**src/rtl/mux_pkg.sv**
```systemverilog
// Shared encodings and index helpers for the stream multiplexers.
// Keeps the mode values identical across every datapath that selects by mode.
package mux_pkg;

    typedef enum logic {
        MODE_SEL = 1'b0,
        MODE_RR  = 1'b1
    } mode_e;

    // Wraps a channel index that may have run one step past n-1.
    function automatic int wrap_index(input int idx, input int n);
        return (idx >= n) ? idx - n : idx;
    endfunction

    function automatic int next_index(input int idx, input int n);
        return wrap_index(idx + 1, n);
    endfunction

endpackage

```
**src/rtl/stream_mux_n_rr_arbiter.sv**
```systemverilog
// Combinational round-robin search: first requester at or above ptr, modulo N.
// Holds no state; the pointer is owned by the caller.
module rr_arbiter
    import mux_pkg::*;
#(
    parameter int N    = 4,
    parameter int SELW = $clog2(N)
) (
    input  logic [N-1:0]    req,
    input  logic [SELW-1:0] ptr,
    output logic            gnt_valid,
    output logic [SELW-1:0] gnt_idx
);

    always_comb begin
        // NOTE: every output gets a default before the search so no path leaves it unassigned (no latch).
        gnt_valid = 1'b0;
        gnt_idx   = '0;
        for (int k = 0; k < N; k++) begin
            for (int j = 0; j < N; j++) begin
                if (!gnt_valid && (j == wrap_index(int'(ptr) + k, N)) && req[j]) begin
                    gnt_valid = 1'b1;
                    gnt_idx   = SELW'(j);
                end
            end
        end
    end

endmodule

```
**src/rtl/stream_mux_n.sv**
```systemverilog
// N-to-1 stream multiplexer with explicit-select and round-robin modes and a
// single registered output stage giving one-cycle latency at full throughput.
module stream_mux_n
    import mux_pkg::*;
#(
    parameter int WIDTH = 32,
    parameter int N     = 4,
    parameter int SELW  = $clog2(N)
) (
    input  logic               clk,
    input  logic               rst,
    input  logic [N*WIDTH-1:0] in_data,
    input  logic [N-1:0]       in_valid,
    output logic [N-1:0]       in_ready,
    input  logic               mode,
    input  logic [SELW-1:0]    sel,
    output logic [WIDTH-1:0]   out_data,
    output logic               out_valid,
    input  logic               out_ready,
    output logic [SELW-1:0]    out_src
);

    logic [SELW-1:0]  ptr;
    logic             rr_valid;
    logic [SELW-1:0]  rr_idx;
    logic             sel_hit;
    logic             gnt_valid;
    logic [SELW-1:0]  gnt_idx;
    logic [WIDTH-1:0] gnt_data;
    logic             can_load;
    logic             in_xfer;
    logic             is_rr;

    assign is_rr = (mode_e'(mode) == MODE_RR);

    rr_arbiter #(
        .N    (N),
        .SELW (SELW)
    ) u_rr_arbiter (
        .req       (in_valid),
        .ptr       (ptr),
        .gnt_valid (rr_valid),
        .gnt_idx   (rr_idx)
    );

    // A select value outside 0..N-1 matches no channel, so nothing is granted.
    always_comb begin
        sel_hit = 1'b0;
        for (int i = 0; i < N; i++) begin
            if (sel == SELW'(i)) begin
                sel_hit = in_valid[i];
            end
        end
    end

    assign gnt_valid = is_rr ? rr_valid : sel_hit;
    assign gnt_idx   = is_rr ? rr_idx   : sel;

    always_comb begin
        gnt_data = '0;
        for (int i = 0; i < N; i++) begin
            if (gnt_idx == SELW'(i)) begin
                gnt_data = in_data[i*WIDTH +: WIDTH];
            end
        end
    end

    assign can_load = !out_valid || out_ready;
    assign in_xfer  = can_load && gnt_valid;

    // Gated by rst as well: the output stage is empty during reset, so can_load alone would open it.
    always_comb begin
        in_ready = '0;
        if (!rst && in_xfer) begin
            for (int i = 0; i < N; i++) begin
                if (gnt_idx == SELW'(i)) begin
                    in_ready[i] = 1'b1;
                end
            end
        end
    end

    // NOTE: sequential state uses non-blocking assignments so every register samples pre-edge values.
    always_ff @(posedge clk or posedge rst) begin
        if (rst) begin
            // NOTE: the data register is reset too, because its value stays visible after the beat drains.
            out_valid <= 1'b0;
            out_data  <= '0;
            out_src   <= '0;
            ptr       <= '0;
        end else begin
            if (can_load) begin
                out_valid <= gnt_valid;
                if (gnt_valid) begin
                    out_data <= gnt_data;
                    out_src  <= gnt_idx;
                end
            end
            if (in_xfer && is_rr) begin
                ptr <= SELW'(next_index(int'(gnt_idx), N));
            end
        end
    end

endmodule

```
**config.mk**
```make
export PLATFORM = asap7
export DESIGN_NAME = stream_mux_n
export DESIGN_NICKNAME = d
export VERILOG_FILES = /design/src/rtl/mux_pkg.sv /design/src/rtl/stream_mux_n_rr_arbiter.sv /design/src/rtl/stream_mux_n.sv
export SDC_FILE = /design/constraint.sdc
export NUM_CORES = 1
export LEC_CHECK = 0
export BUFFER_PORTS_ARGS = -buffer_cell BUFx2_ASAP7_75t_R
export CAP_MARGIN = 25
export CORE_MARGIN = 1
export CORE_UTILIZATION = 50
export CORNER = BC
export DETAILED_ROUTE_END_ITERATION = 12
export PLACE_DENSITY = 0.89
export SYNTH_ARGS = -nofsm -noshare
export SYNTH_HDL_FRONTEND = slang
export SYNTH_HIERARCHICAL = 1
export SYNTH_MINIMUM_KEEP_SIZE = 0
export SYNTH_SLANG_ARGS = --single-unit
```
**constraint.sdc**
```tcl
# times in ps, capacitances in fF
create_clock -name clk -period 290 [get_ports clk]
set_input_delay 0 -clock clk [delete_from_list [all_inputs] [get_ports clk]]
set_output_delay 0 -clock clk [all_outputs]
set_load 10 [all_outputs]
```
==> results of run 1 <==
per-layer routing:
layer / vias to the layer above / track usage (%)
M1: 2046 / -
M2: 2829 / 25.4
M3: 480 / 26.3
M4: 117 / 3.94
M5: 0 / 5.48
M6: 0 / 0
M7: - / 0
placed cells by master, fill, tap and decap left out, drive strengths merged, types with 2 or more instances in the layout:
cell	count
DFFASRHQN	37
OA21	38
OR4	2
OR2	2
TIEHI	37
AOI21	66
AND4	3
AO21	34
NAND2	9
AOI211	32
INV	48
NOR2	3
BUF	328
OR3	3
OA211	67
where the power goes:
group	internal [mW]	switching, mW	leakage, nW
clock network	0.0723	0.0703	0.739
logic	0.329	0.439	31.8
registers	0.252	0.0323	4.55
total	0.653	0.542	37.1
cell usage after synthesis:
library cell | count | area [um^2]
AOI211x1 | 32 | 5.60
BUFx4f | 1 | 0.117
AO21x1 | 34 | 2.97
BUFx3 | 9 | 0.787
OR3x1 | 3 | 0.262
AOI21x1 | 66 | 7.70
OA31x2 | 1 | 0.219
INVx1 | 46 | 2.01
NOR2x1 | 2 | 0.175
XNOR2x2 | 1 | 0.160
OR5x1 | 1 | 0.117
INVx2 | 1 | 0.0583
OAI21x1 | 1 | 0.117
OA211x2 | 67 | 7.81
BUFx6f | 6 | 0.875
DFFASRHQNx1 | 37 | 14.0
OR4x2 | 1 | 0.117
OR2x2 | 2 | 0.175
NAND2x2 | 1 | 0.146
OR4x1 | 1 | 0.102
NAND2x1 | 8 | 0.700
OA21x2 | 38 | 3.88
BUFx2 | 30 | 2.19
BUFx4 | 1 | 0.102
TIEHIx1 | 1 | 0.0437
NOR2x2 | 1 | 0.146
AND4x1 | 3 | 0.306
OA22x2 | 1 | 0.146
what timing repair did:
action                     4_1_cts  5_1_grt
setup endpoints to repair        0       35
hold buffers                   133        0
setup buffers                    0        1
resized for setup                0        4
hold endpoints to repair        48        0
worst paths after layout:
| kind | from | to | slack, ps | cells after the start |
|---|---|---|---|---|
| hold / removal | in_valid[3] | ptr[0]$_DFFE_PP0P_ | 3 | 4 |
| hold reg to reg | ptr[0]$_DFFE_PP0P_ | ptr[0]$_DFFE_PP0P_ | 41 | 1 |
| setup reg to reg | ptr[1]$_DFFE_PP0P_ | out_data[13]$_DFFE_PP0P_ | 5 | 12 |
| max in group asynchronous | rst | out_data[10]$_DFFE_PP0P_ | 210 | 5 |
| setup / recovery | ptr[1]$_DFFE_PP0P_ | out_data[13]$_DFFE_PP0P_ | 5 | 12 |
| min in group asynchronous | rst | out_valid$_DFFE_PP0P_ | 8 | 4 |
worst register-to-register path: stages (launching register included):
cell,delay (ps)
DFFASRHQNx1,50
INVx2,16
NAND2x1,8
AO21x1,14
OA211x2,28
NAND2x1,10
OA21x2,27
BUFx6f,23
AOI211x1,38
AO21x1,20
BUFx2,15
AOI21x1,8
BUFx2,15
metrics by stage:
step | cell area [um^2] | setup WS, ps | total power [mW] | cells
after floorplan | 52.6 | 56.4 | 0.819 | 432
after global placement | 64.8 | 37.4 | 0.932 | 646
after detailed placement | 64.8 | 30.3 | 0.940 | 646
after CTS | 75.4 | 1.71 | 1.18 | 787
after global routing | 75.6 | 1.87 | 1.23 | 788
final | 75.6 | 5.12 | 1.19 | 788
cell type report:
class / instances / area [um^2] / area share, %
inverters: 47 / 2.08 / 2.76
well taps: 74 / 2.16 / 2.86
multi-input cells: 264 / 30.9 / 40.8
clock inverters: 1 / 0.0875 / 0.116
flip-flops and latches: 37 / 14.0 / 18.6
repair buffers: 321 / 23.9 / 31.6
tie cells: 37 / 1.62 / 2.14
clock buffers: 7 / 0.831 / 1.10
state kept, by name (all words and copies together) (netlist names):
name       count
out_src        2
out_data      32
ptr            2
out_valid      1
cells by family after synthesis:
group / Yosys count
buffers and inverters: 94
xor gates and xnor gates: 1
and+or+nand+nor: 23
DFF: 37
AOI/OAI and AO/OA: 240
other: 1
==> reports/qor.yml, run 1 <==
finish:
  nets: 851
  drive_above_1_share_pct: 62.2
  diodes: 0
  areaGrowthSynthToFinish_pct: 48.0
  fillers: 461
  final_core_util_pct: 75.3
outcome:
  run_status: "finished clean"
timing:
  skew_ps: 2.62
  slew_headroom_pct: 66.0
  drv_slew: 0
  max_freq_mhz: 3510
  fin_crit_ps: 285
  rsz0062_at_grt: "false"
  tightest_slew_ps: 109
  hold_violations: 0
  setup_tns_ps: 0
  fin_crit_sh_pct: 98.2
  hold_ws_ps: 2.51
  setup_viol: 0
routing:
  routed_wl_um: 1500
  drtAntennaViolNets: 0
  wire_per_inst_um: 1.90
  routed_via_density: 6.94
  drt-initial-drc-count: 130
  wl_m4_um: 184
  drc: 0
  dr.max_layer_used: "M5"
  wl_m3_um: 758
  vias: 5472
  m2_length_um: 445
  drtPass1Iterations: 3
worst_setup_path:
  cpPeakStageDelay_ps: 50
  crit_buf_inv: 4
  cp.required_ps: 318
  crit_path_end_kind: "register"
  cp_data_arrival_time_ps: 313
  crit_family: "compound AO/OA/AOI/OAI gates"
  worstPathCellList: "INVx2 > NAND2x1 > AO21x1 > OA211x2 > NAND2x1 > OA21x2 > BUFx6f > AOI211x1 > AO21x1 > BUFx2 > AOI21x1 > BUFx2"
  critPathMaxFanout: 34
  critPathLaunchType: "register"
  cpMaxStageDelayCell: "DFFASRHQNx1"
  crit_type: "register to register"
global_route:
  grt_start_max_net_pins: 66
  grt.total_usage_pct: 12.5
  grt_pass1_vias: 5321
  grt_pass1_wl_um: 2450
  overflow: 0
floorplanning:
  die_h_um: 12.1
  ios: 177
  coreArea_um2: 100
  fp.dieW_um: 12.1
  std_cell_rows: 37
  die_area_um2: 147
  start_util_pct: 50.9
yosys:
  syn-cell-area_um2: 51.1
  synth_fa_ha_area_share_pct: 0
  synth_comb_area_leader: "compound AO/OA/AOI/OAI gates"
  ys_types: 28
  seq_area_frac_synth_pct: 27.5
  netlist_instances: 396
  yosysWarnings: 33
  synth-xor-area-share_pct: 0.314
  synth_area_per_cell_um2: 0.129
  synth-seq-cells: 37
  yosys.area_share.simple_pct: 4.40
  synth_compound_area_share_pct: 55.7
power_and_ir_drop:
  peakVddDrop_uv: 5820
  power.leakage_nw: 37.1
  power_density_nw_per_um2: 15800
placed_design:
  place_congestion: 0.542
  io_buffers: 176
  hpwl_um: 996
clock_tree:
  numCtsBuffers: 5
  clk_pin_slew_worst_paths_ps: 27
  cts_tree: "built"
  cts_max_level: 2
  clock_latency_ps: 39
  cts_buffer_depth: 2
  clkSinkCount: 37
  cts-root-buf: "BUFx2"
run:
  maxCapViolations: 0
hold_path:
  min_path_type: "primary input to register"
Power figures use the tool's default switching activity.
==> run 2: changes to the inputs <==
Settings changed: BUFFER_PORTS_ARGS -buffer_cell BUFx2_ASAP7_75t_R to unset, DONT_BUFFER_PORTS set to 1, PLACE_DENSITY 0.89 to 0.74.
==> reports/qor.yml, run 2 (synthesized netlist as in run 1, its figures left out) <==
timing:
  fin_crit_sh_pct: 101  # +2.6 points
  fin_ws_ps: -2.48  # -7.60 ps
  hold_ws_ps: -0.0500  # -2.56 ps
  hold_violations: 1  # +1
  fin_crit_ps: 292  # +7.60 ps
  tightest_slew_ps: 123  # +14.5 ps
  slew_headroom_pct: 61.5  # -4.5 points
  skew_ps: 2.60  # -0.0213 ps
  drv_slew: 0  # unchanged
  setup_tns_ps: -7.49  # -7.49 ps
  rsz0062_at_grt: "true"
  setup_viol: 4  # +4
  max_freq_mhz: 3420  # -2.6%
worst_setup_path:
  critPathLaunchType: "register"
  crit_buf_inv: 4  # unchanged
  critPathMaxFanout: 64  # +88%
  worstPathCellList: "INVx1 > AO21x1 > AOI21x1 > OA22x2 > NAND2x2 > BUFx4 > OA211x2 > AOI21x1 > BUFx2 > AO21x1 > BUFx2 > AOI21x1"
  crit_type: "register to register"
  crit_family: "compound AO/OA/AOI/OAI gates"
  crit_path_end_kind: "register"
  cpMaxStageDelayCell: "OA211x2"
  cp.required_ps: 325  # +7 ps
  cp_data_arrival_time_ps: 328  # +15 ps
  cp_common_cell: "AOI21x1"
  cpPeakStageDelay_ps: 51  # about the same
hold_path:
  min_path_type: "primary input to async pin"
finish:
  mostFrequentLayoutCell: "BUFx2"
  fillers: 463  # +0.43%
  areaGrowthSynthToFinish_pct: 32.1
  largestRegisters: "out_data x32, out_src x2, ptr x2"
  nets: 738  # -13%
  drive_above_1_share_pct: 54.9  # -7.3 points
  regMostFlops: "out_data"
  largest_reg_flops: 32  # unchanged
  final_core_util_pct: 67.2  # -8.1 points
  layout_common_cells: "198 x BUFx2, 67 x OA211x2, 66 x AOI21x1"
  diodes: 0  # unchanged
routing:
  routed_wl_um: 1500  # +0.20%
  drtAntennaViolNets: 0  # unchanged
  vias: 4988  # -8.8%
  drc: 0  # unchanged
  drt-initial-drc-count: 144  # +11%
  routed_via_density: 7.39  # +6.4%
  drtPass1Iterations: 4  # +1
  wire_per_inst_um: 2.23  # +17%
global_route:
  grt_start_max_net_pins: 65  # -1.5%
  grt_pass1_wl_um: 2080  # -15%
  overflow: 0  # unchanged
  grt.total_usage_pct: 10.7  # -1.8 points
  grt_pass1_vias: 4270  # -20%
floorplanning:
  fp.dieW_um: 12.1  # unchanged
  die_h_um: 12.1  # unchanged
  ios: 177  # unchanged
  std_cell_rows: 37  # unchanged
  die_area_um2: 147  # unchanged
  coreArea_um2: 100  # unchanged
  start_util_pct: 50.9  # unchanged
run:
  maxCapViolations: 0  # unchanged
clock_tree:
  numCtsBuffers: 5  # unchanged
  clock_latency_ps: 38  # about the same
  cts-root-buf: "BUFx2"
  clkSinkCount: 37  # unchanged
  clk_pin_slew_worst_paths_ps: 26  # about the same
  post-cts-setup-buffers: 0  # unchanged
  cts_buffer_depth: 2  # unchanged
  cts_tree: "built"
  cts_max_level: 2  # unchanged
power_and_ir_drop:
  power_density_nw_per_um2: 16100  # +1.9%
  p_seq_share_pct: 26.0  # +2.2 points
  p_switching_uw: 507  # -6.4%
  p_sw_share_pct: 46.7  # +1.3 points
  power.leakage_nw: 32.2  # -13%
  pwr-share-comb_pct: 60.8  # -3.5 points
  peakVddDrop_uv: 4630  # -21%
  pwr-share-clk_pct: 13.1  # +1.2 points
  p_int_uw: 579  # -11%
placed_design:
  io_buffers: 0  # -100%
  hpwl_um: 865  # -13%
  place_congestion: 0.548  # +1.1%
  dp_slack_ps: 33.3  # +3.04 ps
outcome:
  run_status: "finished, violations left"
  violations: "hold timing, setup timing"
run 2: worst paths after layout:
check                                    from                  endpoint  slack [ps]  depth (start not counted)
max in group asynchronous                 rst   out_data[1]$_DFFE_PP0P_         269                          4
min reg2reg                ptr[1]$_DFFE_PP0P_        ptr[1]$_DFFE_PP0P_          49                          2
min                                       rst  out_data[21]$_DFFE_PP0P_       -0.05                          4
max reg2reg                ptr[1]$_DFFE_PP0P_  out_data[31]$_DFFE_PP0P_          -2                         12
max                        ptr[1]$_DFFE_PP0P_  out_data[31]$_DFFE_PP0P_          -2                         12
min in group clk                  in_valid[3]        ptr[1]$_DFFE_PP0P_           2                          4
run 2: repair_timing:
item,4_1_cts,5_1_grt
hold endpoints to repair,49,24
endpoints found under the setup margin,0,9
gates resized for setup,0,3
hold buffers,101,92
run 2: final cells by class:
cell class | count | area (um^2) | share of cell area (%)
timing repair buffer | 208 | 15.8 | 23.4
tie | 37 | 1.62 | 2.40
sequential | 37 | 14.0 | 20.8
clock buffer | 8 | 0.948 | 1.40
tap | 74 | 2.16 | 3.20
inverter | 47 | 2.07 | 3.07
multi-input combinational | 264 | 30.9 | 45.7
run 2: stage by stage:
| step | std cells | cell area [um^2] | total power [mW] | hold slack, ps |
|---|---|---|---|---|
| floorplan | 432 | 52.6 | 0.819 | 8.10 |
| detailed placement | 474 | 52.4 | 0.833 | 9.35 |
| CTS | 583 | 60.7 | 1.04 | -27.0 |
| global route | 675 | 67.5 | 1.12 | -0.567 |
| global placement | 474 | 52.4 | 0.828 | 9.11 |
| finish | 675 | 67.5 | 1.09 | -0.0500 |
run 2: per-layer routing:
layer | global-route usage (%) | vias to the layer above | routed length (um) | part of all wire [%]
M5 | 5.03 | 0 | 118 | 7.9
M4 | 4.40 | 124 | 187 | 12
M7 | 0 | - | 0 | 0
M1 | - | 1820 | - | -
M2 | 22.2 | 2592 | 432 | 29
M3 | 20.9 | 452 | 765 | 51
M6 | 0 | 0 | 0 | 0
run 2: power by group through the flow:
stage	Combinational, mW	Clock (mW)	Sequential (mW)
floorplan	0.536	0	0.284
global placement	0.542	0	0.287
detailed placement	0.546	0	0.288
CTS	0.611	0.144	0.282
global route	0.682	0.150	0.286
finish	0.661	0.143	0.283
run 2: tightest hold or removal path, delay by kind of cell:
| kind | cells | cell delay, ps |
|---|---|---|
| buffers and inverters | 4 | 64 |
==> run 3: changes to the inputs <==
Settings changed: CORE_ASPECT_RATIO set to 0.6.
==> reports/qor.yml, run 3 (synthesized netlist as in run 1, its figures left out) <==
placed_design:
  hpwl_um: 949  # +9.7%
  place_congestion: 0.561  # +2.4%
  placed_area_um2: 52.3  # -0.17%
  io_buffers: 0  # unchanged
  dp_cells: 457  # -3.6%
finish:
  layout_common_cells: "172 x BUFx2, 67 x OA211x2, 66 x AOI21x1"
  multi_input_area_um2: 30.9  # unchanged
  mostFrequentLayoutCell: "BUFx2"
  final_area_um2: 66.1  # -1.9%
  regMostFlops: "out_data"
  fin_cells: 639  # -5.3%
  largest_reg_flops: 32  # unchanged
  seqCellArea_um2: 14.0  # unchanged
  final_core_util_pct: 67.2  # about the same
  areaGrowthSynthToFinish_pct: 29.6
  diodes: 0  # unchanged
  fillers: 479  # +3.5%
  drive_above_1_share_pct: 53.7  # -1.2 points
  largestRegisters: "out_data x32, out_src x2, ptr x2"
  nets: 720  # -2.4%
floorplanning:
  start_util_pct: 51.9  # +1.0 points
  die_area_um2: 148  # +0.90%
  std_cell_rows: 28  # -24%
  coreArea_um2: 98.4  # -1.9%
  fp.dieW_um: 15.0  # +24%
  die_h_um: 9.83  # -19%
  ios: 177  # unchanged
worst_setup_path:
  critPathMaxFanout: 64  # unchanged
  critPathLaunchType: "register"
  cp_data_arrival_time_ps: 337  # +10 ps
  crit_path_end_kind: "register"
  crit_family: "compound AO/OA/AOI/OAI gates"
  crit_buf_inv: 4  # unchanged
  crit_type: "register to register"
  cpMaxStageDelayCell: "OA211x2"
  worstPathCellList: "INVx2 > AO21x1 > AOI21x1 > OA22x2 > NAND2x2 > BUFx4f > OA211x2 > AOI21x1 > BUFx2 > AO21x1 > BUFx2 > AOI21x1"
  cp_common_cell: "AOI21x1"
  cpPeakStageDelay_ps: 58  # +7 ps
  cp.required_ps: 326  # about the same
routing:
  routed_wl_um: 1520  # +1.3%
  drtPass1Iterations: 4  # unchanged
  routed_via_density: 7.87  # +6.5%
  drc: 0  # unchanged
  drt-initial-drc-count: 132  # -8.3%
  wire_per_inst_um: 2.38  # +7.0%
  drtAntennaViolNets: 0  # unchanged
  vias: 5028  # +0.80%
clock_tree:
  clock_latency_ps: 42  # +4 ps
  cts_buffer_depth: 2  # unchanged
  cts_max_level: 2  # unchanged
  cts_tree: "built"
  clk_pin_slew_worst_paths_ps: 17  # -9 ps
  clkSinkCount: 37  # unchanged
  cts-root-buf: "BUFx4"
  numCtsBuffers: 5  # unchanged
timing:
  tightest_slew_ps: 119  # -4.68 ps
  setup_viol: 15  # +11
  skew_ps: 2.24  # -0.354 ps
  max_freq_mhz: 3320  # -2.9%
  hold_ws_ps: -1.20  # -1.15 ps
  fin_crit_ps: 301  # +8.81 ps
  hold_violations: 1  # unchanged
  drv_slew: 0  # unchanged
  fin_ws_ps: -11.3  # -8.81 ps
  slew_headroom_pct: 62.9  # +1.5 points
  fin_crit_sh_pct: 104  # +3.0 points
global_route:
  grt_pass1_wl_um: 2260  # +8.8%
  grt.total_usage_pct: 11.8  # +1.1 points
  grt_pass1_vias: 4416  # +3.4%
  overflow: 0  # unchanged
  grt_start_max_net_pins: 68  # +4.6%
power_and_ir_drop:
  power_density_nw_per_um2: 17100  # +6.1%
  power.leakage_nw: 32.1  # -0.45%
  peakVddDrop_uv: 4790  # +3.6%
  total_power_mw: 1.13  # +4.0%
outcome:
  violations: "hold timing, setup timing"
  run_status: "finished, violations left"
run:
  maxCapViolations: 0  # unchanged
hold_path:
  min_path_type: "primary input to register"
run 3: cell types whose count changed in the layout (fill, tap and decap cells not counted):
cell / change
BUFx24: +1
BUFx2: -26
BUFx4: +3
INVx1: -1
BUFx3: +4
INVx2: +1
run 3: stage by stage:
step           worst slack, ps  hold WS, ps  setup TNS (ps)
6_report                 -11.3        -1.20            -111
5_1_grt                  -9.07        0.278           -77.0
4_1_cts                   7.72        -28.5               0
3_5_place_dp              32.4         9.65               0
3_3_place_gp              37.4         8.97               0
2_1_floorplan             56.4         8.10               0
run 3: layout make-up:
type	instances	share of cell area, %
sequential	37	21.2
tie	37	2.45
inverter	47	3.15
timing repair buffer	190	22.4
tap	56	2.47
clock buffer	8	1.65
multi-input combinational	264	46.6
run 3: final timing paths:
check                                        startpoint                  endpoint  slack, ps  cells past startpoint
min in group asynchronous                           rst  out_data[15]$_DFFE_PP0P_         11                      5
worst max-delay path                 ptr[1]$_DFFE_PP0P_  out_data[11]$_DFFE_PP0P_        -11                     12
worst min-delay path                       in_data[122]  out_data[26]$_DFFE_PP0P_         -1                      5
worst min register to register  out_data[9]$_DFFE_PP0P_   out_data[9]$_DFFE_PP0P_         49                      2
worst max register to register       ptr[1]$_DFFE_PP0P_  out_data[11]$_DFFE_PP0P_        -11                     12
max in group asynchronous                           rst  out_data[11]$_DFFE_PP0P_        259                      5
run 3: routing by layer:
layer	global-route usage (%)	share of wire [%]	wire length (um)
M6	0	0	0
M5	4.99	7.7	118
M3	22.1	46	701
M7	0	0	0
M4	5.00	16	238
M2	25.9	30	464
run 3: power by group:
group | switching [mW] | internal [mW] | total [mW]
logic | 0.415 | 0.268 | 0.683
clock network | 0.0655 | 0.0952 | 0.161
registers | 0.0336 | 0.252 | 0.286
total | 0.515 | 0.615 | 1.13
run 3: what timing repair did:
action                                  4_1_cts  5_1_grt
hold endpoints to repair                     51       25
gates resized for setup                       0        3
setup buffers                                 2        0
hold buffers                                101       71
endpoints found under the setup margin        1        6
run 3: worst min-delay path, cell delays in order:
cell and delay (ps):
BUFx2 11, AOI211x1 12, AO21x1 11, BUFx2 12
AOI21x1 6
